--- src/rtl/pipe_stage_buffer.sv ---
// Pipeline stage register with valid/ready handshake, a 2-entry skid and a synchronous flush.
// The main register drives the outputs; the skid catches the one instruction accepted during a stall.
module pipe_stage_buffer #(
    parameter int                DATA_W      = 64,
    parameter int                CTRL_W      = 8,
    parameter logic [CTRL_W-1:0] BUBBLE_CTRL = '0
) (
    input  logic              CLK,
    input  logic              RST,
    input  logic              in_valid,
    input  logic [DATA_W-1:0] in_data,
    input  logic [CTRL_W-1:0] in_ctrl,
    output logic              in_ready,
    output logic              out_valid,
    output logic [DATA_W-1:0] out_data,
    output logic [CTRL_W-1:0] out_ctrl,
    input  logic              out_ready,
    input  logic              flush,
    output logic [1:0]        occupancy
);

    typedef enum logic [1:0] {
        EMPTY = 2'd0,
        ONE   = 2'd1,
        TWO   = 2'd2
    } state_t;

    state_t            state, state_nxt;
    logic [DATA_W-1:0] main_data, skid_data;
    logic [CTRL_W-1:0] main_ctrl, skid_ctrl;
    logic              accept, emit;
    logic              main_from_in, main_from_skid, skid_from_in;

    // in_ready looks at state only, so no combinational path from out_ready to in_ready.
    assign in_ready  = (state != TWO);
    assign out_valid = (state != EMPTY);
    assign accept    = in_valid & in_ready;
    assign emit      = out_valid & out_ready;

    assign out_data  = main_data;
    assign out_ctrl  = out_valid ? main_ctrl : BUBBLE_CTRL;
    assign occupancy = (state == TWO) ? 2'd2 : (state == ONE) ? 2'd1 : 2'd0;

    always_comb begin
        state_nxt      = state;
        main_from_in   = 1'b0;
        main_from_skid = 1'b0;
        skid_from_in   = 1'b0;
        case (state)
            EMPTY: begin
                if (accept) begin
                    main_from_in = 1'b1;
                    state_nxt    = ONE;
                end
            end
            ONE: begin
                if (emit && accept) begin
                    main_from_in = 1'b1;
                end else if (emit) begin
                    state_nxt = EMPTY;
                end else if (accept) begin
                    skid_from_in = 1'b1;
                    state_nxt    = TWO;
                end
            end
            TWO: begin
                if (emit) begin
                    main_from_skid = 1'b1;
                    state_nxt      = ONE;
                end
            end
            default: state_nxt = EMPTY;
        endcase
    end

    always_ff @(posedge CLK or posedge RST) begin
        if (RST)        state <= EMPTY;
        else if (flush) state <= EMPTY;
        else            state <= state_nxt;
    end

    // Flush drops any same-cycle accept; a same-cycle emit has already been taken downstream.
    always_ff @(posedge CLK or posedge RST) begin
        if (RST) begin
            main_data <= '0;
            main_ctrl <= BUBBLE_CTRL;
            skid_data <= '0;
            skid_ctrl <= BUBBLE_CTRL;
        end else if (flush) begin
            main_data <= '0;
            main_ctrl <= BUBBLE_CTRL;
            skid_data <= '0;
            skid_ctrl <= BUBBLE_CTRL;
        end else begin
            if (main_from_in) begin
                main_data <= in_data;
                main_ctrl <= in_ctrl;
            end else if (main_from_skid) begin
                main_data <= skid_data;
                main_ctrl <= skid_ctrl;
            end
            if (skid_from_in) begin
                skid_data <= in_data;
                skid_ctrl <= in_ctrl;
            end
        end
    end

endmodule

--- config.mk ---
export PLATFORM = ihp-sg13g2
export DESIGN_NAME = pipe_stage_buffer
export DESIGN_NICKNAME = d
export VERILOG_FILES = /design/src/rtl/pipe_stage_buffer.sv
export SDC_FILE = /design/constraint.sdc
export NUM_CORES = 1
export LEC_CHECK = 0
export BUFFER_PORTS_ARGS = -buffer_cell sg13g2_buf_2
export CORE_ASPECT_RATIO = 1.1
export CORE_MARGIN = 24
export CORE_UTILIZATION = 47
export CTS_CLUSTER_DIAMETER = 150
export DETAILED_ROUTE_END_ITERATION = 7
export GPL_ROUTABILITY_DRIVEN = 0
export PLACE_DENSITY_LB_ADDON = 0.05
export SYNTH_ARGS = -nofsm -noshare
export SYNTH_HDL_FRONTEND = slang
export SYNTH_SLANG_ARGS = --single-unit
--- constraint.sdc ---
create_clock -name CLK -period 3.3 [get_ports CLK]
set_input_delay 0.66 -clock CLK [delete_from_list [all_inputs] [get_ports CLK]]
set_output_delay 0.66 -clock CLK [all_outputs]
set_load 0.1 [all_outputs]
==> Yosys cells after proc, flatten, opt, wreduce, memory -nomap -nowiden <==
Index checks and enable logic that the tools add are counted.
{ "op_classes": {"eq_ne": 7, "reduce_logical": 6, "bitwise_logic": 2, "n_mux": 28} }
{ "op_table": {"columns": ["cell", "count"], "rows": [
  ["two-way mux 64 bit", 5],
  ["two-way mux 8 bit", 6],
  ["two-way mux 2 bit", 7],
  ["!= test 3 bit (second input constant)", 3],
  ["two-way mux 1 bit", 8],
  ["case mux 2 bit (3 select lines)", 1],
  ["!= test 4 bit (second input constant)", 1],
  ["AND reduction 4 bit", 1],
  ["nonzero test 2 bit", 2],
  ["nonzero test 3 bit", 1],
  ["bitwise AND 1 bit", 2],
  ["equality test 2 x 1 -> 1 bit (second input constant)", 1],
  ["equality test 2 bit (second input constant)", 1],
  ["zero test 2 bit", 1],
  ["!= test 2 bit (second input constant)", 1],
  ["case mux 1 bit (2 select lines)", 1],
  ["logical AND 1 bit", 1]
]} }
{ "totals": {"ff_bits": 146, "in_bits": 77, "wordCells": 48} }

==> Logic depth before layout (Yosys ltp) <==
Gate-level depths: netlist of run 1.
{ "logic_depth": {"word_depth": 8, "ltp_mapped": 7, "mapped_depth_nobuf": 4} }

==> Worst setup path before layout of run 1 <==
OpenSTA, ideal clock, no wires.
{ "synth_timing": {"kind": "register to output", "from": "register state[1]", "to": "output port out_ctrl[0]", "setup_slack_ns": 1.666, "n_path_buf": 1, "stages_incl_launch_ff": 4, "required_time_ns": 2.640, "arrival_ns": 0.974, "cell_sequence": "dfrbpq_1 buf_8 nor2_1 nor2b_1"} }
{ "synth_between": {"elab_chain_len": 2} }
{ "synth_lines": {"columns": ["element", "line_no", "text"], "rows": [
  ["from (decl)", "28", "state_t state, state_nxt;"],
  ["from (signal assigned)", "79", "else state <= state_nxt;"],
  ["nonzero test 2 bit", "36", "assign out_valid = (state != EMPTY);"],
  ["two-way mux 8 bit", "41", "assign out_ctrl = out_valid ? main_ctrl : BUBBLE_CTRL;"],
  ["to (decl)", "16", "output logic [CTRL_W-1:0] out_ctrl,"]
]} }
No other way between the ends.

==> Final worst setup path of run 1 <==
{ "layout_timing": {"from": "register state[1]", "to": "output port out_ctrl[6]"} }
The elaborated chain is that of the path after synthesis.

==> results.cfg, run 1 <==
[outcome]
status = finished, violations left
failed_checks = fanout limit

[cts]
cts-root-buf = buf_8
cts-resized-gates = 0
clk_latency_ns = 0.38
cts_tree = done
cts_hold_buf = 0
post-cts-setup-buffers = 0
clockBufferDepth = 3
path_clk_slew_ns = 0.03
cts-buffers-inserted = 49
cts_sinks = 146
h-tree-depth = 5

[floorplanning]
die_area_mm2 = 0.0539
nWellTaps = 0
ios = 153
die_y_um = 241
die_w_um = 223
initial_core_util = 0.481
core_area_mm2 = 0.0331
fp-row-count = 50

[yosys]
synth.most_common_cell = inv_1
syn_area_mm2 = 0.0159
yosys-top-cells-count = inv_1 (147), dfrbpq_1 (146), nand2b_1 (75)
yosysTopAreaCellShare = 0.449
ys_types = 20
synth.largest_area_cell = dfrbpq_1
synthFlopType = dfrbpq_1
ys_seq_area_frac = 0.449
ys_ff_latch = 146
synth-warning-count = 1
synth_nets = 1093
synth_area_per_cell_um2 = 15.7
syn_inst = 1016
synth.area.top_cells = dfrbpq_1 (45%), a221oi_1 (6.6%), or3_1 (5.8%)

[routing]
ant_nets = 0
vias = 8297
wire_per_inst_um = 28.3
dr_wl_metal4_mm = 1.04
drt_iter0_drc = 456
wirelength_mm = 36.9
wl_metal3_mm = 17.3
vias_per_cell = 6.37
dr.pass1.iters = 5
metal2_length_mm = 18.6
drc_errors = 0

[timing]
rsz0062_at_grt = no
drv_slew = 0
finalHoldViolations = 0
setup_violations = 0
worstMarginPinSlew_ns = 0.291
period_share = 0.602
max_slew_margin = 0.884
drv_fanout = 1
setup_slack_ns = 1.31
period_needed_ns = 1.99
tns_ns = 0
max_clock_freq_mhz = 503
clock_skew_ns = 0.00882

[power]
vdd_drop_max_mv = 3.43
power_density_mw_per_mm2 = 279
p_leak_nw = 1000

[job]
max_cap_viol_count = 0

[layout]
area_growth_pct = 16.7
nets = 1368
utilization = 0.561
nFillCells = 1914
drive_above_1_share = 0.160
num_antenna_cells = 0

[setup_path]
end_kind = output pin
critPathMaxStageDelay_ns = 0.23
start_kind = register
reg2regPathDepth = 9
crit_arrival_ns = 1.33
worstPathMaxFanout = 7
cp.buffers_inverters = 2
required_ns = 2.64
cp_top_family = buffers and inverters
crit_type = reg -> out
crit_chain = nor2_1 -> buf_1 -> nor2b_1 -> buf_2
worst-path-stages = 4
slowest_stage = buf_1
r2r_slack_ns = 1.47

[placement]
hpwl_mm = 28.2
dp_slack_ns = 1.20
numPortBuffers = 152

[global_route]
grt_pass1_wl_mm = 57.8
use_metal2 = 0.219
grt_pass1_vias = 8694
grt_max_degree = 17
grt_busiest_layer = Metal2
track_usage = 0.0905
antenna_found_initial = 0
gr-usage-metal4 = 0.00243
gr-total-overflow = 0
metal3_usage = 0.148

[min_path]
hold_depth = 2
hp-class = reg -> reg
[worst min-delay path: cells and delay by family, from the launching register on]
kind	cells	cell delay, ns
flip-flops	1	0.17
AO/OA/AOI/OAI	2	0.09
[metal layers]
| metal | vias up | share of wire |
|---|---|---|
| Metal2 | 3893 | 0.50 |
| Metal5 | - | 0.00030 |
| Metal3 | 162 | 0.47 |
| Metal1 | 4238 | - |
| Metal4 | 4 | 0.028 |
[flip-flops by register name, indices dropped and copies added, names as in the netlist]
name / flops
skid_ctrl: 8
skid_data: 64
state: 2
main_ctrl: 8
out_data: 64
[path summary, 6_finish.rpt]
| path | startpoint | to |
|---|---|---|
| setup / recovery | state[1]$_DFFE_PP0P_ | out_ctrl[6] |
| setup reg to reg | state[0]$_DFFE_PP0P_ | out_data[27]$_DFFE_PP0P_ |
| hold reg to reg | skid_data[60]$_DFFE_PP0P_ | skid_data[60]$_DFFE_PP0P_ |
| hold / removal | skid_data[60]$_DFFE_PP0P_ | skid_data[60]$_DFFE_PP0P_ |
| min in group asynchronous | RST | main_ctrl[2]$_DFFE_PP0P_ |
| max in group asynchronous | RST | out_data[40]$_DFFE_PP0P_ |
[cell families after synthesis]
group,count (synthesis),share of synthesized area
and+or+nand+nor,378,0.240
buffers and inverters,273,0.161
DFF,146,0.449
AOI/OAI and AO/OA,219,0.150
[power by group]
group          internal, W  total, W  switching [W]
registers          0.00249   0.00252      0.0000269
logic             0.000153  0.000566       0.000412
clock network      0.00145   0.00210       0.000648
[per-stage QoR]
step | power [W] | hold WS, ns | instance area, um^2 | cells
after floorplan | 0.00298 | 0.283 | 15900 | 1016
after global placement | 0.00310 | 0.295 | 17000 | 1240
after detailed placement | 0.00310 | 0.298 | 17000 | 1240
after CTS | 0.00520 | 0.305 | 18600 | 1303
after global routing | 0.00534 | 0.315 | 18600 | 1303
final | 0.00518 | 0.304 | 18600 | 1303
[cells in the final DEF, fill, tap and decap left out, drive strengths merged]
cell type  instances
or3               73
buf              398
nand3             72
a21oi             73
nor4              72
nand2b            76
inv              162
a221oi            72
nor2b             11
a22oi              2
nor3              72
nor2               2
dfrbpq           146
o21ai             72
[final cells by class]
| class | count | area (um^2) | area share |
|---|---|---|---|
| Clock inverter | 14 | 76.2 | 0.00410 |
| Inverter | 148 | 809 | 0.0436 |
| Multi-Input combinational cell | 597 | 6210 | 0.334 |
| Sequential cell | 146 | 7150 | 0.385 |
| Clock buffer | 49 | 1500 | 0.0810 |
| Timing Repair Buffer | 349 | 2820 | 0.152 |
(Power assumes the default switching activity.)
==> run 2: changes to the inputs <==
- clock period: 3.3 -> 1.8 ns (I/O delays scaled with it)
==> run 2 against run 1 <==
  * Utilization increased by 1.2 points
  * Clock skew decreased by 0.0050 ns
  * Sequential power increased by 83%
  * Worst hold slack got worse by 0.13 ns
  * Wire length increased by 1.9%
  * Largest power group unchanged
  * Register-to-register slack got worse by 0.99 ns
  * Non-clock buffer count increased by 34
  * Cell count increased by 2.6%
  * The run still ends with fanout limit unresolved
==> results.cfg, run 2 (synthesis gave the netlist of run 1 again) <==
[outcome]
status = finished, violations left
failed_checks = fanout limit

[timing]
period_share = 0.912
setup_violations = 0
max_clock_freq_mhz = 609
worstMarginPinSlew_ns = 0.295
finalHoldViolations = 0
max_slew_margin = 0.882
drv_fanout = 1
drv_slew = 0
tns_ns = 0
period_needed_ns = 1.64
clock_skew_ns = 0.00384
rsz0062_at_grt = no

[cts]
clk_latency_ns = 0.37
path_clk_slew_ns = 0.03
cts_hold_buf = 0
cts-buffers-inserted = 49
cts_tree = done
cts_sinks = 146
clockBufferDepth = 3
h-tree-depth = 5
cts-root-buf = buf_8

[min_path]
hp-class = in -> reg
min_from = in_data[0]

[placement]
dpl_cell_area_mm2 = 0.0174
hpwl_mm = 29.4
numPortBuffers = 152

[setup_path]
start_kind = register
required_ns = 1.44
cp-startpoint = state[0]$_DFFE_PP0P_
end_kind = output pin
r2r_slack_ns = 0.48
r2r_start = state[0]$_DFFE_PP0P_
worstPathMaxFanout = 8
crit_type = reg -> out
crit_arrival_ns = 1.28

[routing]
dr_wl_metal4_um = 964
top_layer = Metal4
drc_errors = 0
vias_per_cell = 6.25
ant_nets = 0
metal2_length_mm = 18.8
drt_iter0_drc = 539
wirelength_mm = 37.6
dr.pass1.iters = 4
wire_per_inst_um = 28.1
wl_metal3_mm = 17.9
vias = 8356

[power]
p_leak_nw = 980
vdd_drop_max_mv = 13.1
power_density_mw_per_mm2 = 502

[job]
max_cap_viol_count = 0

[floorplanning]
fp-row-count = 50
die_area_mm2 = 0.0539
ios = 153
die_w_um = 223
initial_core_util = 0.481
core_area_mm2 = 0.0331
die_y_um = 241
nWellTaps = 0

[layout]
drive_above_1_share = 0.169
layout_commonest_cell = buf_1
nFillCells = 1892
area_growth_pct = 19.1
multi_input_area_mm2 = 0.00621
layout_common_cells = buf_1 (209), buf_2 (166), inv_1 (160)
nets = 1402
num_antenna_cells = 0
final_area_mm2 = 0.0190
seqCellArea_mm2 = 0.00715

[global_route]
gr-total-overflow = 0
grt_max_degree = 17
grt_pass1_vias = 8788
antenna_found_initial = 0
grt_pass1_wl_mm = 59.2
track_usage = 0.0929
-- run 2: worst max-delay path, cell delays in order, from the launching register on --
cell and delay [ns]:
dfrbpq_1 0.21, nand2b_2 0.17, inv_2 0.13, buf_1 0.25, buf_16 0.15
-- run 2: metrics by stage --
step	power [W]	utilization	hold slack (ns)	setup slack [ns]	std cells
floorplan	0.00545	-	0.283	0.466	1016
global route	0.00982	0.573	0.143	0.0149	1337
detailed placement	0.00572	0.525	0.296	0.284	1274
global placement	0.00572	0.525	0.294	0.276	1274
CTS	0.00957	0.573	0.148	0.0460	1337
finish	0.00952	0.573	0.169	0.158	1337
-- run 2: metal layers --
| metal | GRT usage | up-vias |
|---|---|---|
| Metal1 | - | 4321 |
| Metal2 | 0.222 | 3871 |
| Metal3 | 0.156 | 164 |
| Metal4 | 0.000568 | 0 |
| Metal5 | 0 | - |
-- run 2: layout make-up --
| cell class | count | area share |
|---|---|---|
| Clock buffer | 49 | 0.0793 |
| Clock inverter | 14 | 0.00402 |
| Inverter | 148 | 0.0429 |
| Sequential cell | 146 | 0.377 |
| Multi-Input combinational cell | 597 | 0.327 |
| Timing Repair Buffer | 383 | 0.169 |
-- run 2: path summary, 6_finish.rpt --
kind | end | cells past startpoint
worst min register to register | skid_data[49]$_DFFE_PP0P_ | 2
worst max-delay path | occupancy[1] | 4
max in group asynchronous | skid_data[38]$_DFFE_PP0P_ | 4
worst min-delay path | skid_data[0]$_DFFE_PP0P_ | 3
min in group asynchronous | skid_data[22]$_DFFE_PP0P_ | 3
worst max register to register | out_data[54]$_DFFE_PP0P_ | 6
-- run 2: repair_timing --
item / 4_1_cts / 5_1_grt
setup buffers: 0 / 0
endpoints found under the setup margin: 0 / 6
resized for setup: 0 / 1
-- run 2: power by group --
group	total [W]	switching (W)	internal (W)
Combinational	0.00107	0.000767	0.000305
Sequential	0.00461	0.0000479	0.00457
Clock	0.00384	0.00118	0.00266
Total	0.00952	0.00199	0.00753
==> run 3: changes to the inputs <==
- ABC_AREA: not set -> 1
- PLACE_DENSITY: not set -> 0.83
- PLACE_DENSITY_LB_ADDON: 0.05 -> not set
==> run 3 against run 2 <==
  * The flow still finishes with violations (fanout limit)
  * Count of clock-buffer cells in the layout did not move
  * Die area decreased by 12%
  * Flip-flop and latch count is the same
  * Non-clock buffer count down 99
  * Utilization rose by 1.2 points
  * Clock skew hardly changed
  * Critical path type unchanged
  * Largest power group unchanged
  * Highest routed layer unchanged
==> results.cfg, run 3 <==
[outcome]
status = finished, violations left
failed_checks = fanout limit

[yosys]
synth-warning-count = 1
synth.area.top_cells = dfrbpq_1 (53%), nand2_1 (12%), nand3_1 (9.9%)
ys_types = 20
yosysTopAreaCellShare = 0.525
syn_area_mm2 = 0.0136
synth_nets = 906
ys_seq_area_frac = 0.525
synthFlopType = dfrbpq_1
synth.largest_area_cell = dfrbpq_1
synth.most_common_cell = nand2_1
synth_area_per_cell_um2 = 16.4
yosys-top-cells-count = nand2_1 (223), nand3_1 (149), dfrbpq_1 (146)
syn_inst = 829
ys_ff_latch = 146

[placement]
numPortBuffers = 152
hpwl_mm = 22.2
dp.cells = 1048

[global_route]
gr-total-overflow = 0
track_usage = 0.0808
grt_pass1_vias = 6606
gr-usage-metal4 = 0
antenna_found_initial = 0
use_metal2 = 0.203
grt_max_degree = 17
metal3_usage = 0.129
grt_busiest_layer = Metal2
grt_pass1_wl_mm = 44.5

[floorplanning]
die_area_mm2 = 0.0476
die_y_um = 227
ios = 153
nWellTaps = 0
fp-row-count = 46
die_w_um = 210
core_area_mm2 = 0.0282
initial_core_util = 0.483

[routing]
vias_per_cell = 5.63
metal2_length_mm = 15.9
ant_nets = 0
dr.pass1.iters = 4
wirelength_mm = 29.0
vias = 6260
wl_metal3_mm = 12.8
drt_iter0_drc = 284
drc_errors = 0
wire_per_inst_um = 26.1
dr_wl_metal4_um = 285

[timing]
drv_slew = 0
worstMarginPinSlew_ns = 0.243
tns_ns = 0
clock_skew_ns = 0.00361
period_share = 0.901
setup_violations = 0
max_clock_freq_mhz = 617
period_needed_ns = 1.62
drv_fanout = 1
finalHoldViolations = 0
max_slew_margin = 0.903
rsz0062_at_grt = no

[setup_path]
end_kind = output pin
crit_type = reg -> out
required_ns = 1.44
crit_arrival_ns = 1.26
worstPathMaxFanout = 8
start_kind = register

[power]
netSwitchingFraction = 0.236
clkPwrFrac = 0.378
p_comb_frac = 0.149
seq_power_share = 0.473
power_density_mw_per_mm2 = 615
vdd_drop_max_mv = 11.4
p_int_w = 0.00775
netSwitchingPower_w = 0.00239
p_leak_nw = 850

[layout]
nFillCells = 1515
layout_commonest_cell = nand2_1
num_antenna_cells = 0
area_growth_pct = 21.0
layout_common_cells = nand2_1 (223), buf_2 (163), nand3_1 (149)
drive_above_1_share = 0.267
instances_no_fill = 1111
utilization = 0.584
nets = 1176

[cts]
h-tree-depth = 5
cts_sinks = 146
path_clk_slew_ns = 0.03
clockBufferDepth = 3
cts-buffers-inserted = 49
cts_hold_buf = 0
cts-root-buf = buf_8
cts-resized-gates = 0
cts_tree = done
post-cts-setup-buffers = 0
clk_latency_ns = 0.37

[job]
max_cap_viol_count = 0

[min_path]
hp-class = in -> reg
## run 3: cell count changes after synthesis, sizes merged, moves of 3 or more
cell / previous run / this run
nor3: 72 / 1
or3: 73 / 0
a221oi: 72 / 0
a21oi: 73 / 1
nor4: 72 / 0
inv: 148 / 10
nand2: 0 / 296
buf: 125 / 65
nand2b: 76 / 73
nand3: 72 / 149
nor2: 2 / 7
nor2b: 11 / 8
## run 3: power groups by stage
| stage | sequential, W | combinational (W) | clock [W] |
|---|---|---|---|
| global route | 0.00481 | 0.00162 | 0.00402 |
| CTS | 0.00480 | 0.00152 | 0.00386 |
| floorplan | 0.00540 | 0.000649 | 0 |
| detailed placement | 0.00483 | 0.00152 | 0 |
| finish | 0.00480 | 0.00151 | 0.00383 |
| global placement | 0.00482 | 0.00150 | 0 |
## run 3: routing by layer
layer,part of all wire,up-vias
Metal1,-,3366
Metal2,0.55,2825
Metal3,0.44,69
Metal4,0.0098,0
Metal5,0,-
## run 3: cell families (layout without fill, tap and decap cells)
group | Yosys count | after routing | synth area share
and+or+nand+nor | 535 | 535 | 0.336
DFF | 146 | 146 | 0.525
buffers and inverters | 75 | 357 | 0.0904
AOI/OAI and AO/OA | 73 | 73 | 0.0486
## run 3: metrics by stage
step / worst slack [ns] / instance area, um^2 / total power [W] / hold WS (ns)
after global placement: 0.282 / 14900 / 0.00632 / 0.280
final: 0.178 / 16500 / 0.0101 / 0.132
after floorplan: 0.0484 / 13600 / 0.00605 / 0.268
after global routing: 0.0248 / 16500 / 0.0105 / 0.114
after detailed placement: 0.233 / 14900 / 0.00635 / 0.282
after CTS: 0.117 / 16500 / 0.0102 / 0.117
## run 3: critical path, cell delays in order (launching register included)
cell and delay [ns]:
dfrbpq_1 0.23, nor2_1 0.14, buf_1 0.22, inv_1 0.09
buf_2 0.21
## run 3: final cells by class
| type | count | area (um^2) | area share |
|---|---|---|---|
| multi-input combinational | 608 | 5240 | 0.318 |
| timing repair buffer | 284 | 2430 | 0.148 |
| clock inverter | 14 | 76.2 | 0.00462 |
| inverter | 10 | 79.8 | 0.00484 |
| sequential | 146 | 7150 | 0.434 |
| clock buffer | 49 | 1500 | 0.0912 |
## run 3: final timing paths
kind	depth (start not counted)	endpoint	slack, ns	start
max	4	out_valid	0.18	state[1]$_DFFE_PP0P_
max in group asynchronous	4	out_data[36]$_DFFE_PP0P_	1.02	RST
min reg2reg	2	skid_data[14]$_DFFE_PP0P_	0.29	skid_data[14]$_DFFE_PP0P_
min in group asynchronous	3	skid_data[22]$_DFFE_PP0P_	0.44	RST
min	2	state[1]$_DFFE_PP0P_	0.13	flush
max reg2reg	8	out_data[38]$_DFFE_PP0P_	0.40	state[0]$_DFFE_PP0P_
